[config.mk]
export PLATFORM = ihp-sg13g2
export DESIGN_NAME = spi_frame_receiver_flat
export DESIGN_NICKNAME = d
export VERILOG_FILES = /design/src/rtl/spi_frame_receiver_if.sv /design/src/rtl/spi_frame_receiver.sv /design/src/flat_wrapper.sv
export SDC_FILE = /design/constraint.sdc
export NUM_CORES = 1
export LEC_CHECK = 0
export ABC_AREA = 1
export BUFFER_PORTS_ARGS = -buffer_cell sg13g2_buf_2
export CAP_MARGIN = 20
export CELL_PAD_IN_SITES_DETAIL_PLACEMENT = 1
export CELL_PAD_IN_SITES_GLOBAL_PLACEMENT = 1
export CORE_UTILIZATION = 47
export DETAILED_ROUTE_END_ITERATION = 16
export PLACE_DENSITY_LB_ADDON = 0.1
export RECOVER_POWER = 25
export REMOVE_ABC_BUFFERS = 1
export SKIP_LAST_GASP = 1
export SLEW_MARGIN = 20
export SYNTH_ARGS = -nofsm -noshare
export SYNTH_HDL_FRONTEND = slang
export SYNTH_SLANG_ARGS = --single-unit
[constraint.sdc]
create_clock -name i_clk -period 1.4 [get_ports i_clk]
set_clock_uncertainty 0.05 [all_clocks]
set_input_delay 0.07 -clock i_clk [delete_from_list [all_inputs] [get_ports i_clk]]
set_output_delay 0.07 -clock i_clk [all_outputs]
set_load 0.005 [all_outputs]
[src/rtl/spi_frame_receiver_if.sv]
// Bus bundle for the SPI frame receiver: SPI pins, response-byte load and
// the decoded-frame outputs handed to the RAM command decoder.
interface spi_frame_receiver_if #(
    parameter int unsigned FRAME_BITS = 16
);
    logic                  spi_sclk;
    logic                  spi_cs_n;
    logic                  spi_mosi;
    logic                  spi_miso;
    logic [7:0]            tx_data;
    logic                  tx_load;
    logic [FRAME_BITS-1:0] incoming_data;
    logic                  data_valid;
    logic                  frame_error;
    logic                  busy;

    // Drives the SPI pins and the response byte; observes decoded frames.
    modport master (
        output spi_sclk, spi_cs_n, spi_mosi, tx_data, tx_load,
        input  spi_miso, incoming_data, data_valid, frame_error, busy
    );

    // The receiver itself.
    modport slave (
        input  spi_sclk, spi_cs_n, spi_mosi, tx_data, tx_load,
        output spi_miso, incoming_data, data_valid, frame_error, busy
    );
endinterface

[src/rtl/spi_frame_receiver.sv]
// SPI mode-0 slave front end. Oversamples SCLK/CS_N/MOSI in the system clock
// domain, assembles MSB-first frames and shifts a response byte out on MISO.
module spi_frame_receiver #(
    parameter int unsigned FRAME_BITS  = 16,
    parameter int unsigned SYNC_STAGES = 2
) (
    input  logic                 i_clk,
    input  logic                 i_reset,
    spi_frame_receiver_if.slave  io_bus
);

    localparam int unsigned CNT_W = $clog2(FRAME_BITS + 1);

    typedef enum logic [1:0] {
        StIdle,
        StShift,
        StDone
    } state_t;

    // Synchronizer chains; index 0 samples the pin, the top index is the safe copy.
    logic [SYNC_STAGES-1:0] r_sclk_sync;
    logic [SYNC_STAGES-1:0] r_cs_sync;
    logic [SYNC_STAGES-1:0] r_mosi_sync;
    logic                   r_sclk_d;
    logic                   r_cs_d;
    // Fills with ones after reset; the chains hold real pin values once full.
    logic [SYNC_STAGES:0]   r_fill;
    logic                   r_armed;
    logic [7:0]             r_tx_hold;

    state_t                 r_state;
    logic [CNT_W-1:0]       r_bit_cnt;
    logic [FRAME_BITS-1:0]  r_shift;
    logic [FRAME_BITS-1:0]  r_tx_shift;
    logic [FRAME_BITS-1:0]  r_incoming;
    logic                   r_data_valid;
    logic                   r_frame_error;
    logic                   r_busy;
    logic                   r_miso;
    logic                   r_overrun;

    logic                   w_sclk;
    logic                   w_cs;
    logic                   w_mosi;
    logic                   w_sclk_rise;
    logic                   w_sclk_fall;
    logic                   w_cs_fall;
    logic [7:0]             w_tx_byte;
    logic [FRAME_BITS-1:0]  w_tx_next;

    assign w_sclk      = r_sclk_sync[SYNC_STAGES-1];
    assign w_cs        = r_cs_sync[SYNC_STAGES-1];
    assign w_mosi      = r_mosi_sync[SYNC_STAGES-1];
    assign w_sclk_rise = w_sclk & ~r_sclk_d;
    assign w_sclk_fall = ~w_sclk & r_sclk_d;
    assign w_cs_fall   = ~w_cs & r_cs_d;
    // A load coinciding with frame start feeds that same frame.
    assign w_tx_byte   = io_bus.tx_load ? io_bus.tx_data : r_tx_hold;
    assign w_tx_next   = r_tx_shift << 1;

    // Synchronize the asynchronous SPI pins and keep one delayed copy for edges.
    always_ff @(posedge i_clk) begin
        if (!i_reset) begin
            r_sclk_sync <= '0;
            r_cs_sync   <= '1;
            r_mosi_sync <= '0;
            r_sclk_d    <= 1'b0;
            r_cs_d      <= 1'b1;
            r_fill      <= '0;
        end else begin
            r_sclk_sync <= {r_sclk_sync[SYNC_STAGES-2:0], io_bus.spi_sclk};
            r_cs_sync   <= {r_cs_sync[SYNC_STAGES-2:0], io_bus.spi_cs_n};
            r_mosi_sync <= {r_mosi_sync[SYNC_STAGES-2:0], io_bus.spi_mosi};
            r_sclk_d    <= w_sclk;
            r_cs_d      <= w_cs;
            r_fill      <= {r_fill[SYNC_STAGES-1:0], 1'b1};
        end
    end

    // Arm only on a genuinely observed CS_N high, not on the reset value of the chain.
    always_ff @(posedge i_clk) begin
        if (!i_reset) begin
            r_armed <= 1'b0;
        end else if (r_fill[SYNC_STAGES] && w_cs) begin
            r_armed <= 1'b1;
        end
    end

    // Capture the response byte whenever it is offered.
    always_ff @(posedge i_clk) begin
        if (!i_reset) begin
            r_tx_hold <= 8'h00;
        end else if (io_bus.tx_load) begin
            r_tx_hold <= io_bus.tx_data;
        end
    end

    // Frame FSM: idle -> shift bits in/out -> hold result until CS_N rises.
    always_ff @(posedge i_clk) begin
        if (!i_reset) begin
            r_state       <= StIdle;
            r_bit_cnt     <= '0;
            r_shift       <= '0;
            r_tx_shift    <= '0;
            r_incoming    <= '0;
            r_data_valid  <= 1'b0;
            r_frame_error <= 1'b0;
            r_busy        <= 1'b0;
            r_miso        <= 1'b0;
            r_overrun     <= 1'b0;
        end else begin
            r_frame_error <= 1'b0;
            case (r_state)
                StIdle: begin
                    if (w_cs_fall && r_armed) begin
                        r_state      <= StShift;
                        r_bit_cnt    <= '0;
                        r_shift      <= '0;
                        r_data_valid <= 1'b0;
                        r_busy       <= 1'b1;
                        r_overrun    <= 1'b0;
                        r_tx_shift   <= {w_tx_byte, {(FRAME_BITS-8){1'b0}}};
                        r_miso       <= w_tx_byte[7];
                    end
                end
                StShift: begin
                    if (w_cs) begin
                        // Deselected before the frame was complete.
                        r_frame_error <= 1'b1;
                        r_busy        <= 1'b0;
                        r_miso        <= 1'b0;
                        r_state       <= StIdle;
                    end else begin
                        if (w_sclk_rise) begin
                            r_shift   <= {r_shift[FRAME_BITS-2:0], w_mosi};
                            r_bit_cnt <= r_bit_cnt + 1'b1;
                            if (r_bit_cnt == CNT_W'(FRAME_BITS - 1)) begin
                                r_incoming   <= {r_shift[FRAME_BITS-2:0], w_mosi};
                                r_data_valid <= 1'b1;
                                r_busy       <= 1'b0;
                                r_state      <= StDone;
                            end
                        end
                        if (w_sclk_fall) begin
                            r_tx_shift <= w_tx_next;
                            r_miso     <= w_tx_next[FRAME_BITS-1];
                        end
                    end
                end
                StDone: begin
                    if (w_cs) begin
                        r_frame_error <= r_overrun;
                        r_overrun     <= 1'b0;
                        r_miso        <= 1'b0;
                        r_state       <= StIdle;
                    end else if (w_sclk_rise) begin
                        // The last falling edge of a normal frame lands here, so
                        // only extra rising edges count as overrun.
                        r_overrun <= 1'b1;
                    end
                end
                default: begin
                    r_state <= StIdle;
                end
            endcase
        end
    end

    assign io_bus.spi_miso      = r_miso & ~w_cs;
    assign io_bus.incoming_data = r_incoming;
    assign io_bus.data_valid    = r_data_valid;
    assign io_bus.frame_error   = r_frame_error;
    assign io_bus.busy          = r_busy;

endmodule

[src/flat_wrapper.sv]
// flat-port wrapper written by rule: the top's interface ports become plain ports
module spi_frame_receiver_flat 
#(
    parameter int unsigned FRAME_BITS  = 16,
    parameter int unsigned SYNC_STAGES = 2
)
  (i_clk, i_reset, io_bus_spi_sclk, io_bus_spi_cs_n, io_bus_spi_mosi, io_bus_tx_data, io_bus_tx_load, io_bus_spi_miso, io_bus_incoming_data, io_bus_data_valid, io_bus_frame_error, io_bus_busy);
  spi_frame_receiver_if #(.FRAME_BITS(FRAME_BITS)) io_bus_i ();
  input  logic i_clk;
  input  logic i_reset;
  input wire logic [$bits(io_bus_i.spi_sclk)-1:0] io_bus_spi_sclk;
  input wire logic [$bits(io_bus_i.spi_cs_n)-1:0] io_bus_spi_cs_n;
  input wire logic [$bits(io_bus_i.spi_mosi)-1:0] io_bus_spi_mosi;
  input wire logic [$bits(io_bus_i.tx_data)-1:0] io_bus_tx_data;
  input wire logic [$bits(io_bus_i.tx_load)-1:0] io_bus_tx_load;
  output wire logic [$bits(io_bus_i.spi_miso)-1:0] io_bus_spi_miso;
  output wire logic [$bits(io_bus_i.incoming_data)-1:0] io_bus_incoming_data;
  output wire logic [$bits(io_bus_i.data_valid)-1:0] io_bus_data_valid;
  output wire logic [$bits(io_bus_i.frame_error)-1:0] io_bus_frame_error;
  output wire logic [$bits(io_bus_i.busy)-1:0] io_bus_busy;
  assign io_bus_i.spi_sclk = io_bus_spi_sclk;
  assign io_bus_i.spi_cs_n = io_bus_spi_cs_n;
  assign io_bus_i.spi_mosi = io_bus_spi_mosi;
  assign io_bus_i.tx_data = io_bus_tx_data;
  assign io_bus_i.tx_load = io_bus_tx_load;
  assign io_bus_spi_miso = io_bus_i.spi_miso;
  assign io_bus_incoming_data = io_bus_i.incoming_data;
  assign io_bus_data_valid = io_bus_i.data_valid;
  assign io_bus_frame_error = io_bus_i.frame_error;
  assign io_bus_busy = io_bus_i.busy;
  spi_frame_receiver #(.FRAME_BITS(FRAME_BITS), .SYNC_STAGES(SYNC_STAGES)) u_core (.i_clk(i_clk), .i_reset(i_reset), .io_bus(io_bus_i));
endmodule
Word-level counts from Yosys, hierarchy flattened
Cells that the tools add are included.

word-level totals
  bits in registers = 78
  output and inout bits = 20
  logic and storage cells = 95

cells by class
  add/subtract/negate cells = 1
  equality and inequality tests = 13
  mux-type cells = 41
  bitwise gates (word level) = 7
  reductions and logical operators = 14

operators by type and width
  cell                 count
  $mux 15              6
  $pmux 15 s2          2
  $reduce_and 4->1     6
  $mux 1               17
  $mux 5               3
  $ne 3x1->1 const B   4
  $mux 2               5
  $ne 2x1->1 const B   5
  $pmux 5 s2           1
  $mux 8               1
  $pmux 1 s2           4
  $pmux 2 s3           1
  $add 5x1->5 const B  1
  $eq 5x4->1 const B   1
  $reduce_and 5->1     1
  $and 1x1->1          4
  $reduce_bool 2->1    2
  $not 1->1            3
  $pmux 1 s3           1
  $reduce_and 3->1     1
  $reduce_bool 3->1    1
  $eq 2x1->1 const B   1
  $eq 2x2->1 const B   1
  $logic_and 1x1->1    2
  2 further kinds      2

Logic depth before layout (Yosys ltp)
Gate-level depths: netlist of run 1.

  depth after elaboration = 5
  depth in mapped cells = 10
  depth with buffers taken out = 10

Worst setup path after synthesis of run 1
No wires, ideal clock.

  kind = register to register
  start = register u_core.r_bit_cnt[0]
  end = register u_core.r_incoming[0] (netlist: u_core.io_bus.incoming_data[0])
  library setup time = 131 ps
  arrival time = 879 ps
  required time = 1219 ps
  slack = 340 ps
  stages on the path, launching flop included = 9
  path buffers = 1
  cells stage by stage = dfrbpq_1 nand2_2 nor2_2 nand3_1 nor2_2 inv_4 buf_8 nor2_2 nor3_2

on the way
  word-level cells in the longest chain between the ends = 2

RTL lines
  item                        line                       text
  start: declaration          spi_frame_receiver.sv:32   logic [CNT_W-1:0] r_bit_cnt;
  start signal: assignment    spi_frame_receiver.sv:136  r_bit_cnt <= r_bit_cnt + 1'b1;
  $eq 5x4->1                  spi_frame_receiver.sv:137  if (r_bit_cnt == CNT_W'(FRAME_BITS - 1)) begin
  $reduce_and 4->1 (no line)  n/a
  end signal: assignment      spi_frame_receiver.sv:138  r_incoming <= {r_shift[FRAME_BITS-2:0], w_mosi};
  end: declaration            spi_frame_receiver.sv:35   logic [FRAME_BITS-1:0] r_incoming;

Every way passes these cells.
A chain may end at the register's enable or synchronous reset.

Final worst setup path of run 1
  start = register u_core.r_cs_sync[1]
  end = register u_core.r_tx_shift[11]

on the way
  word-level cells in the longest chain between the ends = 5
  elaborated cells on any way between the ends = 6
  those cells by class = eq/ne (2); bitwise (2); reduce/logical (2)

RTL lines
  item                          line                       text
  start: declaration            spi_frame_receiver.sv:22   logic [SYNC_STAGES-1:0] r_cs_sync;
  start signal: assignment      spi_frame_receiver.sv:72   r_cs_sync <= {r_cs_sync[SYNC_STAGES-2:0], io_bus.spi_cs_n};
  $not 1->1                     spi_frame_receiver.sv:56   assign w_cs_fall = ~w_cs & r_cs_d;
  $and 1x1->1                   spi_frame_receiver.sv:56
  $logic_and 1x1->1             spi_frame_receiver.sv:115  if (w_cs_fall && r_armed) begin
  $ne 2x1->1 (no line)          n/a
  $reduce_and 4->1 (no line) *  n/a
  end signal: assignment        spi_frame_receiver.sv:122  r_tx_shift <= {w_tx_byte, {(FRAME_BITS-8){1'b0}}};
  end signal: assignment        spi_frame_receiver.sv:145  r_tx_shift <= w_tx_next;
  end: declaration              spi_frame_receiver.sv:34   logic [FRAME_BITS-1:0] r_tx_shift;

Mark *: on every way between the ends. The rest lies on a longest branch, timed or not.

==> impl_metrics.py, run 1 <==
metrics = {
    "outcome": {
        "status": "finished with violations",
        "failed_checks": "fanout limit",
    },
    "logic_synthesis": {
        "yosys_warnings": 1,
        "synth_flop_cell": "dfrbpq_1",
        "synth_cell_types": 26,
        "synth.ff_latch_count": 70,
        "ys_seq_area_share_pct": 58.7,
        "synth.largest_area_cell": "dfrbpq_1",
        "yosysMostFrequentCell": "dfrbpq_1",
        "syn_area_sq_mm": 0.00584,
        "yosys.area.top_type_share_pct": 58.7,
        "syn_area_per_cell_sq_um": 16.9,
        "synth_area_leaders": "dfrbpq_1 (59%), nand2_1 (6.8%), nor2_1 (6.1%)",
        "syn-instance-count": 346,
        "synth_common_cells": "dfrbpq_1 (70), nand2_1 (55), nor2_1 (49)",
    },
    "clock_tree": {
        "clk_pin_slew_ns": 0.03,
        "clk_latency_ns": 0.33,
        "cts_root_buffer": "buf_4",
        "cts.sinks": 70,
        "cts_tree": "built",
        "cts_max_path_buffers": 2,
        "htree_levels": 4,
        "cts_inserted_buffers": 17,
    },
    "run": {
        "drv_cap": 0,
    },
    "setup_path": {
        "cp-end-kind": "register",
        "r2r-start": "u_core.r_cs_sync[1]",
        "rr_worst_depth": 8,
        "cp.arrival_ns": 1.43,
        "path_class": "register to register",
        "reg2reg_to": "u_core.r_tx_shift[11]",
        "reg2reg_setup_slack_ns": 0.13,
        "required_ns": 1.56,
        "crit_fanout": 8,
        "critPathLaunchType": "register",
        "cp-endpoint": "u_core.r_tx_shift[11]",
        "crit_start": "u_core.r_cs_sync[1]",
    },
    "drt": {
        "wl_metal2_um": 5820,
        "route.vias.total": 2405,
        "drt_first_iter_violations": 120,
        "drtAntennaViolNets": 0,
        "post_drt_wl_per_cell_um": 18.9,
        "wl_metal3_um": 3650,
        "routed_wirelength_um": 9510,
        "drc": 0,
        "vias_per_cell": 4.79,
        "dr.pass1.iters": 4,
        "metal4_length_um": 44,
    },
    "sta": {
        "fmax_mhz": 786,
        "finalCritPeriodShare_pct": 90.9,
        "drv_fanout": 1,
        "tns_ns": 0,
        "finalSetupViolCount": 0,
        "slew_viol_final": 0,
        "rsz0062_at_grt": "false",
        "finalHoldViolations": 0,
        "max-slew-margin-rel_pct": 87.3,
        "fin_hold_ws_ns": 0.119,
        "tightest_slew_ns": 0.318,
        "fin_crit_ns": 1.27,
        "layout_setup_ws_ns": 0.127,
    },
    "pwr": {
        "vdd_drop_max_uv": 9040,
        "power_leakage_nw": 284,
        "powerDensity_mw_per_mm2": 588,
    },
    "die": {
        "die_h_um": 146,
        "core_sq_mm": 0.0122,
        "die_w_um": 146,
        "ioPinCount": 34,
        "start_util_pct": 48.0,
        "tapCellCount": 0,
        "rows": 29,
        "die_area_sq_mm": 0.0214,
    },
    "layout": {
        "fillCellCount": 829,
        "drive_gt1_share_pct": 14.3,
        "area_growth_pct": 26.2,
        "diodes": 0,
        "nets": 508,
    },
    "hold_path": {
        "hold_class": "primary input to register",
    },
    "grt": {
        "overflow": 0,
        "grt_pass1_vias": 2686,
        "antenna_found_initial": 0,
        "track_usage_pct": 6.60,
        "grt_pass1_wl_um": 16100,
        "grt_max_degree": 17,
    },
    "place": {
        "hpwlAfterDp_um": 7000,
        "place.gp.congestion": 0.467,
        "pre_cts_ws_ns": 0.0669,
        "port-buffer-count": 33,
    },
}
-- layout make-up --
cell class	instances	area (sq um)	share of cell area, %
sequential	70	3430	46.6
multi-input combinational	230	2070	28.1
timing repair buffer	74	731	9.93
tie	70	508	6.90
clock buffer	17	392	5.32
inverter	31	181	2.46
clock inverter	10	54.4	0.739
-- through the flow --
| stage | util (%) | total power [mW] | cells | instance area, sq um |
|---|---|---|---|---|
| 4_1_cts | 60.6 | 4.37 | 499 | 7360 |
| 2_1_floorplan | - | 2.84 | 401 | 6190 |
| 3_5_place_dp | 54.9 | 2.88 | 457 | 6670 |
| 3_3_place_gp | 54.9 | 2.88 | 457 | 6670 |
| 5_1_grt | 60.6 | 4.49 | 502 | 7370 |
| 6_report | 60.6 | 4.33 | 502 | 7370 |
-- power by group --
part	switching (mW)	total (mW)	internal, mW
registers	0.00736	2.74	2.73
clock network	0.564	1.45	0.882
logic	0.0770	0.148	0.0712
total	0.649	4.33	3.68
-- critical path, cell delays in order (launching register included) --
cell and delay [ns]:
dfrbpq_1 0.23, nor2_2 0.09, nand3_1 0.23, nand2_1 0.08
o21ai_1 0.17, buf_8 0.14, nand2_1 0.04, nand2_1 0.05
nor2_1 0.07
-- metal layers --
layer   up-vias  part of all wire (%)  global-route usage [%]
Metal3       10                    38                    9.33
Metal2     1022                    61                    18.2
Metal4        0                  0.46                       0
Metal5        -                     0                       0
Metal1     1373                     -                       -
-- how the worst min path moves through the flow --
stage / from / end / slack (ns) / cells after the start
final: io_bus_tx_load / u_core.r_tx_shift[10] / 0.12 / 5
after CTS: io_bus_tx_load / u_core.r_tx_shift[10] / 0.10 / 5
after detailed placement: io_bus_spi_mosi / u_core.r_mosi_sync[0] / 0.17 / 3
after global placement: io_bus_spi_sclk / u_core.r_sclk_sync[0] / 0.17 / 3
after global routing: io_bus_tx_load / u_core.r_tx_shift[10] / 0.09 / 5
after floorplan: i_reset / u_core.r_fill[0] / 0.05 / 0
-- flip-flops by register name, indices dropped and copies added (netlist names), 2 cells and up --
| signal | flops |
|---|---|
| u_core.r_shift | 15 |
| u_core.r_cs_sync | 2 |
| u_core.r_fill | 3 |
| u_core.r_tx_hold | 8 |
| u_core.io_bus.incoming_data | 16 |
| u_core.r_bit_cnt | 5 |
| u_core.r_sclk_sync | 2 |
| u_core.r_mosi_sync | 2 |
| u_core.r_tx_shift | 7 |
| u_core.r_state | 2 |
-- cells by family after synthesis --
family	Yosys count	share of synthesized area, %
XOR/XNOR	1	0.249
flip-flops	70	58.7
AO/OA/AOI/OAI	42	6.65
AND/OR/NAND/NOR	181	26.7
multiplexers	6	1.86
other	1	0.124
buffers and inverters	45	5.69
-- layout by cell type (no fill, tap or decap), drive strengths merged --
| master | Yosys | layout |
|---|---|---|
| buf | 14 | 76 |
| dfrbpq | 70 | 70 |
| tiehi | 1 | 70 |
| nor2 | 63 | 63 |
| nand2 | 57 | 57 |
| inv | 31 | 41 |
| a21oi | 35 | 35 |
| nand2b | 21 | 21 |
| nor3 | 18 | 18 |
| dlygate4sd3 | 0 | 15 |
| nor2b | 11 | 11 |
| and2 | 8 | 8 |
| o21ai | 6 | 6 |
| mux2 | 6 | 6 |
| nand3 | 3 | 3 |
| a22oi | 1 | 1 |
| xnor2 | 1 | 1 |
-- repair_timing --
action / 4_1_cts / 5_1_grt
setup buffers: 0 / 3
setup endpoints to repair: 0 / 8
hold buffers: 15 / 0
gates resized for setup: 0 / 0
endpoints found under the hold margin: 14 / 0
No activity file was read; power rests on OpenSTA's default activity.
==> inputs of run 2 (changes only) <==
==> constraint.sdc (replaced) <==
create_clock -name i_clk -period 1.4 [get_ports i_clk]
set_clock_uncertainty 0.05 [all_clocks]
set_input_delay 0.14 -clock i_clk [delete_from_list [all_inputs] [get_ports i_clk]]
set_output_delay 0.14 -clock i_clk [all_outputs]
set_load 0.005 [all_outputs]
==> run 2 against run 1 <==
Net effect:
- the flow still finishes with violations (fanout limit)
- worst setup slack improved by 0.029 ns
- highest routed layer unchanged
- combinational power fell by 12%
- critical endpoint is now u_core.r_tx_shift[9]
- power fell by 0.55%
- maximum frequency increased by 2.3%
- first-iteration DRC count shrank 27%
- flip-flop and latch count unchanged
==> impl_metrics.py, run 2 (synthesis gave the netlist of run 1 again) <==
metrics = {
    "setup_path": {
        "critPathLaunchType": "register",
        "cp-end-kind": "register",
        "cpPeakStageDelay_ns": 0.29,
        "path_delay_family": "buffers and inverters",
        "crit_fanout": 8,
        "cp.arrival_ns": 1.42,
        "cp_num_buf_inv": 3,
        "path_class": "register to register",
        "path_common_cell": "nand2_1",
        "slowest_stage": "o21ai_1",
        "worstPathCellList": "inv_1 > nor2_2 > inv_2 > o21ai_1 > buf_8 > nand2_1 > nand2_1 > nor2_1",
        "required_ns": 1.57,
    },
    "sta": {
        "fin_crit_ns": 1.24,
        "slew_viol_final": 0,
        "max-slew-margin-rel_pct": 87.2,
        "tightest_slew_ns": 0.321,
        "tns_ns": 0,
        "rsz0062_at_grt": "false",
        "drv_fanout": 1,
        "fmax_mhz": 804,
        "finalSetupViolCount": 0,
        "finalCritPeriodShare_pct": 88.9,
        "finalHoldViolations": 0,
    },
    "pwr": {
        "switching_share_pct": 14.8,
        "p_clk_share_pct": 33.5,
        "vdd_drop_max_uv": 7450,
        "switchingPower_mw": 0.639,
        "internal_power_mw": 3.67,
        "power_leakage_nw": 294,
        "powerDensity_mw_per_mm2": 593,
        "power_frac_seq_pct": 63.5,
        "comb_power_share_pct": 3.0,
    },
    "die": {
        "die_w_um": 146,
        "rows": 29,
        "tapCellCount": 0,
        "start_util_pct": 48.0,
        "core_sq_mm": 0.0122,
        "die_area_sq_mm": 0.0214,
        "die_h_um": 146,
        "ioPinCount": 34,
    },
    "layout": {
        "area_growth_pct": 24.4,
        "stdcell_area_sq_mm": 0.00726,
        "mostFrequentLayoutCells": "dfrbpq_1 (70), tiehi (70), nand2_1 (55)",
        "nets": 500,
        "fillCellCount": 812,
        "largest_register_ffs": 16,
        "drive_gt1_share_pct": 16.4,
        "diodes": 0,
    },
    "clock_tree": {
        "cts_max_path_buffers": 2,
        "clk_pin_slew_ns": 0.03,
        "clk_latency_ns": 0.33,
        "cts.sinks": 70,
        "cts_tree": "built",
        "htree_levels": 4,
        "cts_root_buffer": "buf_4",
        "cts_inserted_buffers": 17,
    },
    "outcome": {
        "status": "finished with violations",
        "failed_checks": "fanout limit",
    },
    "grt": {
        "grt_pass1_wl_um": 15600,
        "grt_max_degree": 17,
        "antenna_found_initial": 0,
        "overflow": 0,
        "grt_pass1_vias": 2606,
        "track_usage_pct": 6.40,
    },
    "drt": {
        "vias_per_cell": 4.78,
        "metal4_length_um": 49,
        "routed_wirelength_um": 9200,
        "dr.pass1.iters": 4,
        "post_drt_wl_per_cell_um": 18.6,
        "drc": 0,
        "route.vias.total": 2359,
        "drt_first_iter_violations": 88,
        "wl_metal3_um": 3530,
        "wl_metal2_um": 5620,
        "drtAntennaViolNets": 0,
        "highest_layer": "Metal4",
    },
    "place": {
        "placed_cell_area_sq_mm": 0.00667,
        "place.gp.congestion": 0.471,
        "hpwlAfterDp_um": 6790,
        "port-buffer-count": 33,
    },
    "run": {
        "drv_cap": 0,
    },
    "hold_path": {
        "hold_class": "primary input to register",
    },
}
==> run 2: power by group through the flow <==
stage	sequential, mW	combinational (mW)	clock (mW)
final	2.74	0.130	1.44
after CTS	2.74	0.128	1.48
after detailed placement	2.76	0.117	0
after global placement	2.76	0.116	0
after global routing	2.74	0.149	1.57
after floorplan	2.76	0.0736	0
==> run 2: path summary, 6_finish.rpt <==
kind / startpoint / end / slack (ns) / depth (start not counted)
hold / removal: io_bus_tx_data[7] / u_core.r_tx_hold[7] / 0.03 / 4
setup reg to reg: u_core.r_state[0] / u_core.r_tx_shift[9] / 0.16 / 8
setup / recovery: u_core.r_state[0] / u_core.r_tx_shift[9] / 0.16 / 8
hold reg to reg: u_core.r_sclk_sync[0] / u_core.r_sclk_sync[1] / 0.21 / 2
==> run 2: final cells by class <==
type                            count  area (sq um)  area share [%]
Sequential cell                    70          3430            47.2
Multi-Input combinational cell    230          2070            28.5
Timing Repair Buffer               66           628            8.64
Tie cell                           70           508            6.99
Clock buffer                       17           392            5.40
Inverter                           31           181            2.50
Clock inverter                     10          54.4           0.749
==> run 2: stage by stage <==
stage          std cells  hold WS, ns  util (%)  setup WS [ns]  total power, mW
6_report             494       0.0308      59.8          0.156             4.31
5_1_grt              494       0.0112      59.8         0.0169             4.45
4_1_cts              489       0.0256      59.4         0.0467             4.34
3_5_place_dp         456        0.198      54.9         0.0651             2.88
3_3_place_gp         456        0.195      54.9          0.112             2.88
2_1_floorplan        401        0.122         -          0.228             2.84
==> run 2: layer usage <==
metal,GRT usage (%),up-vias
Metal1,-,1360
Metal2,17.4,984
Metal4,0,0
Metal5,0,-
Metal3,9.18,15
==> run 2: what timing repair did <==
action,4_1_cts,5_1_grt
setup buffers,0,5
gates resized for setup,0,1
hold endpoints to repair,7,0
hold buffers,6,0
endpoints found under the setup margin,0,19
==> run 2: worst reg2reg max path, stage delays in order, from the launching register on <==
cell and delay (ns):
dfrbpq_1 0.23, inv_1 0.07, nor2_2 0.10, inv_2 0.09, o21ai_1 0.29, buf_8 0.17, nand2_1 0.05, nand2_1 0.04
nor2_1 0.03
==> inputs of run 3 (changes only) <==
Settings changed: ABC_AREA 1 to default.
==> run 3 against run 2 <==
Net effect:
- the flow still finishes with violations (fanout limit)
- combinational power barely moved
- flip-flop and latch count unchanged
- final area is 2.3% lower
- critical path type unchanged
==> impl_metrics.py, run 3 <==
metrics = {
    "outcome": {
        "status": "finished with violations",
        "failed_checks": "fanout limit",
    },
    "place": {
        "port-buffer-count": 33,
        "hpwlAfterDp_um": 7160,
        "dp.cells": 426,
        "place.gp.congestion": 0.462,
    },
    "die": {
        "die_h_um": 145,
        "tapCellCount": 0,
        "die_w_um": 145,
        "rows": 28,
        "start_util_pct": 49.2,
        "ioPinCount": 34,
        "core_sq_mm": 0.0116,
        "die_area_sq_mm": 0.0211,
    },
    "layout": {
        "nets": 463,
        "fin_cells": 457,
        "area_growth_pct": 24.5,
        "largest_register_ffs": 16,
        "fillCellCount": 758,
        "diodes": 0,
        "mostFrequentLayoutCells": "dfrbpq_1 (70), tiehi (70), buf_1 (42)",
        "drive_gt1_share_pct": 9.85,
    },
    "sta": {
        "max-slew-margin-rel_pct": 89.4,
        "rsz0062_at_grt": "false",
        "finalSetupViolCount": 0,
        "finalHoldViolations": 0,
        "drv_fanout": 1,
        "fin_hold_ws_ns": 0.0422,
        "fmax_mhz": 795,
        "tightest_slew_ns": 0.267,
        "slew_viol_final": 0,
        "fin_crit_ns": 1.26,
        "finalCritPeriodShare_pct": 89.8,
    },
    "clock_tree": {
        "htree_levels": 4,
        "cts_inserted_buffers": 17,
        "cts_root_buffer": "buf_4",
        "clk_latency_ns": 0.33,
        "clk_pin_slew_ns": 0.03,
        "cts_tree": "built",
        "cts.sinks": 70,
        "cts_max_path_buffers": 2,
    },
    "logic_synthesis": {
        "yosys_warnings": 1,
        "synth.largest_area_cell": "dfrbpq_1",
        "syn_area_per_cell_sq_um": 18.3,
        "synth_flop_cell": "dfrbpq_1",
        "syn-instance-count": 312,
        "synth.ff_latch_count": 70,
        "ys_seq_area_share_pct": 60.2,
        "yosys.area.top_type_share_pct": 60.2,
        "syn_area_sq_mm": 0.00570,
        "synth_cell_types": 23,
        "synth_area_leaders": "dfrbpq_1 (60%), a21oi_1 (5.4%), nand3_1 (5.1%)",
        "synth_common_cells": "dfrbpq_1 (70), a21oi_1 (34), nand3_1 (32)",
        "yosysMostFrequentCell": "dfrbpq_1",
    },
    "setup_path": {
        "reg2reg_setup_slack_ns": 0.14,
        "cpPeakStageDelay_ns": 0.26,
        "rr_worst_depth": 5,
        "crit_fanout": 8,
        "required_ns": 1.55,
        "cp.arrival_ns": 1.41,
        "critPathLaunchType": "register",
        "slowest_stage": "a21o_1",
        "r2r-start": "u_core.r_state[0]",
        "path_class": "register to register",
        "crit_start": "u_core.r_state[0]",
        "cp-end-kind": "register",
        "reg2reg_to": "u_core.r_bit_cnt[1]",
        "worstPathCellList": "nand3b_1 > a21o_1 > buf_1 > or3_1 > a21oi_1",
    },
    "grt": {
        "track_usage_pct": 6.53,
        "overflow": 0,
        "grt_pass1_vias": 2579,
        "grt_pass1_wl_um": 15800,
        "grt_max_degree": 17,
        "antenna_found_initial": 0,
    },
    "drt": {
        "vias_per_cell": 5.14,
        "drc": 0,
        "dr.pass1.iters": 4,
        "route.vias.total": 2350,
        "drtAntennaViolNets": 0,
        "post_drt_wl_per_cell_um": 20.6,
        "drt_first_iter_violations": 139,
        "routed_wirelength_um": 9420,
    },
    "hold_path": {
        "min_from": "io_bus_tx_data[2]",
        "min_path_cells": 3,
        "hold_end": "u_core.r_tx_hold[2]",
        "hold_class": "primary input to register",
    },
    "pwr": {
        "vdd_drop_max_uv": 7390,
        "powerDensity_mw_per_mm2": 607,
        "power_leakage_nw": 269,
    },
    "run": {
        "drv_cap": 0,
    },
}
run 3: cell types whose count changed in the layout (fill, tap and decap cells not counted), sizes merged, moves of 9 or more:
cell / before / now
mux2: 6 / 15
nand2: 57 / 30
buf: 77 / 86
nor3: 18 / 3
o21ai: 6 / 24
nor2: 63 / 8
nand3: 3 / 32
inv: 41 / 15
run 3: power by group:
| part | switching [mW] | internal, mW |
|---|---|---|
| registers | 0.00722 | 2.73 |
| clock network | 0.559 | 0.881 |
| logic | 0.0754 | 0.0551 |
run 3: per-layer routing:
metal / GRT usage (%) / share of wire, % / vias up / routed length [um]
Metal3: 9.64 / 40 / 24 / 3770
Metal5: 0 / 0 / - / 0
Metal4: 0 / 1.0 / 0 / 95
Metal2: 17.4 / 59 / 996 / 5550
Metal1: - / - / 1330 / -
run 3: cell families (layout without fill, tap and decap cells):
group | after synthesis | after routing | synth area share (%)
and+or+nand+nor | 136 | 136 | 21.3
DFF | 70 | 70 | 60.2
AOI/OAI and AO/OA | 61 | 61 | 9.87
buffers and inverters | 29 | 105 | 3.72
muxes | 15 | 15 | 4.78
other | 1 | 70 | 0.127
run 3: cell type report:
type	count	area, sq um	share of cell area [%]
repair buffers	73	635	8.95
flip-flops and latches	70	3430	48.3
multi-input cells	212	2050	28.9
inverters	5	27.2	0.384
tie cells	70	508	7.16
clock buffers	17	392	5.52
clock inverters	10	54.4	0.767
run 3: timing repair:
item                                    4_1_cts  5_1_grt
hold buffers                                  4        0
hold endpoints to repair                      5        0
setup buffers                                 0        0
gates resized for setup                       0        0
endpoints found under the setup margin        0        0
run 3: critical path: cells and delay by family, from the launching register on:
family                 cells  cell delay (ns)
AOI/OAI and AO/OA          2             0.34
and+or+nand+nor            2             0.35
DFF                        1             0.24
buffers and inverters      1             0.15
run 3: how the worst max path moves through the flow:
stage                                           to  slack (ns)
floorplan           u_core.io_bus.incoming_data[0]       -0.25
CTS                            u_core.r_bit_cnt[1]        0.13
global placement               u_core.r_bit_cnt[3]        0.20
detailed placement             u_core.r_bit_cnt[1]        0.13
global route        u_core.io_bus.incoming_data[4]        0.02
finish                         u_core.r_bit_cnt[1]        0.14
run 3: stage by stage:
stage	TNS (ns)	utilization [%]	cell area (sq um)	worst slack (ns)	total power, mW
detailed placement	0	57.0	6610	0.133	2.88
global route	0	61.3	7100	0.0164	4.44
floorplan	-4.34	-	6010	-0.248	2.83
finish	0	61.3	7100	0.143	4.30
CTS	0	61.5	7120	0.125	4.35
global placement	0	57.0	6610	0.197	2.88
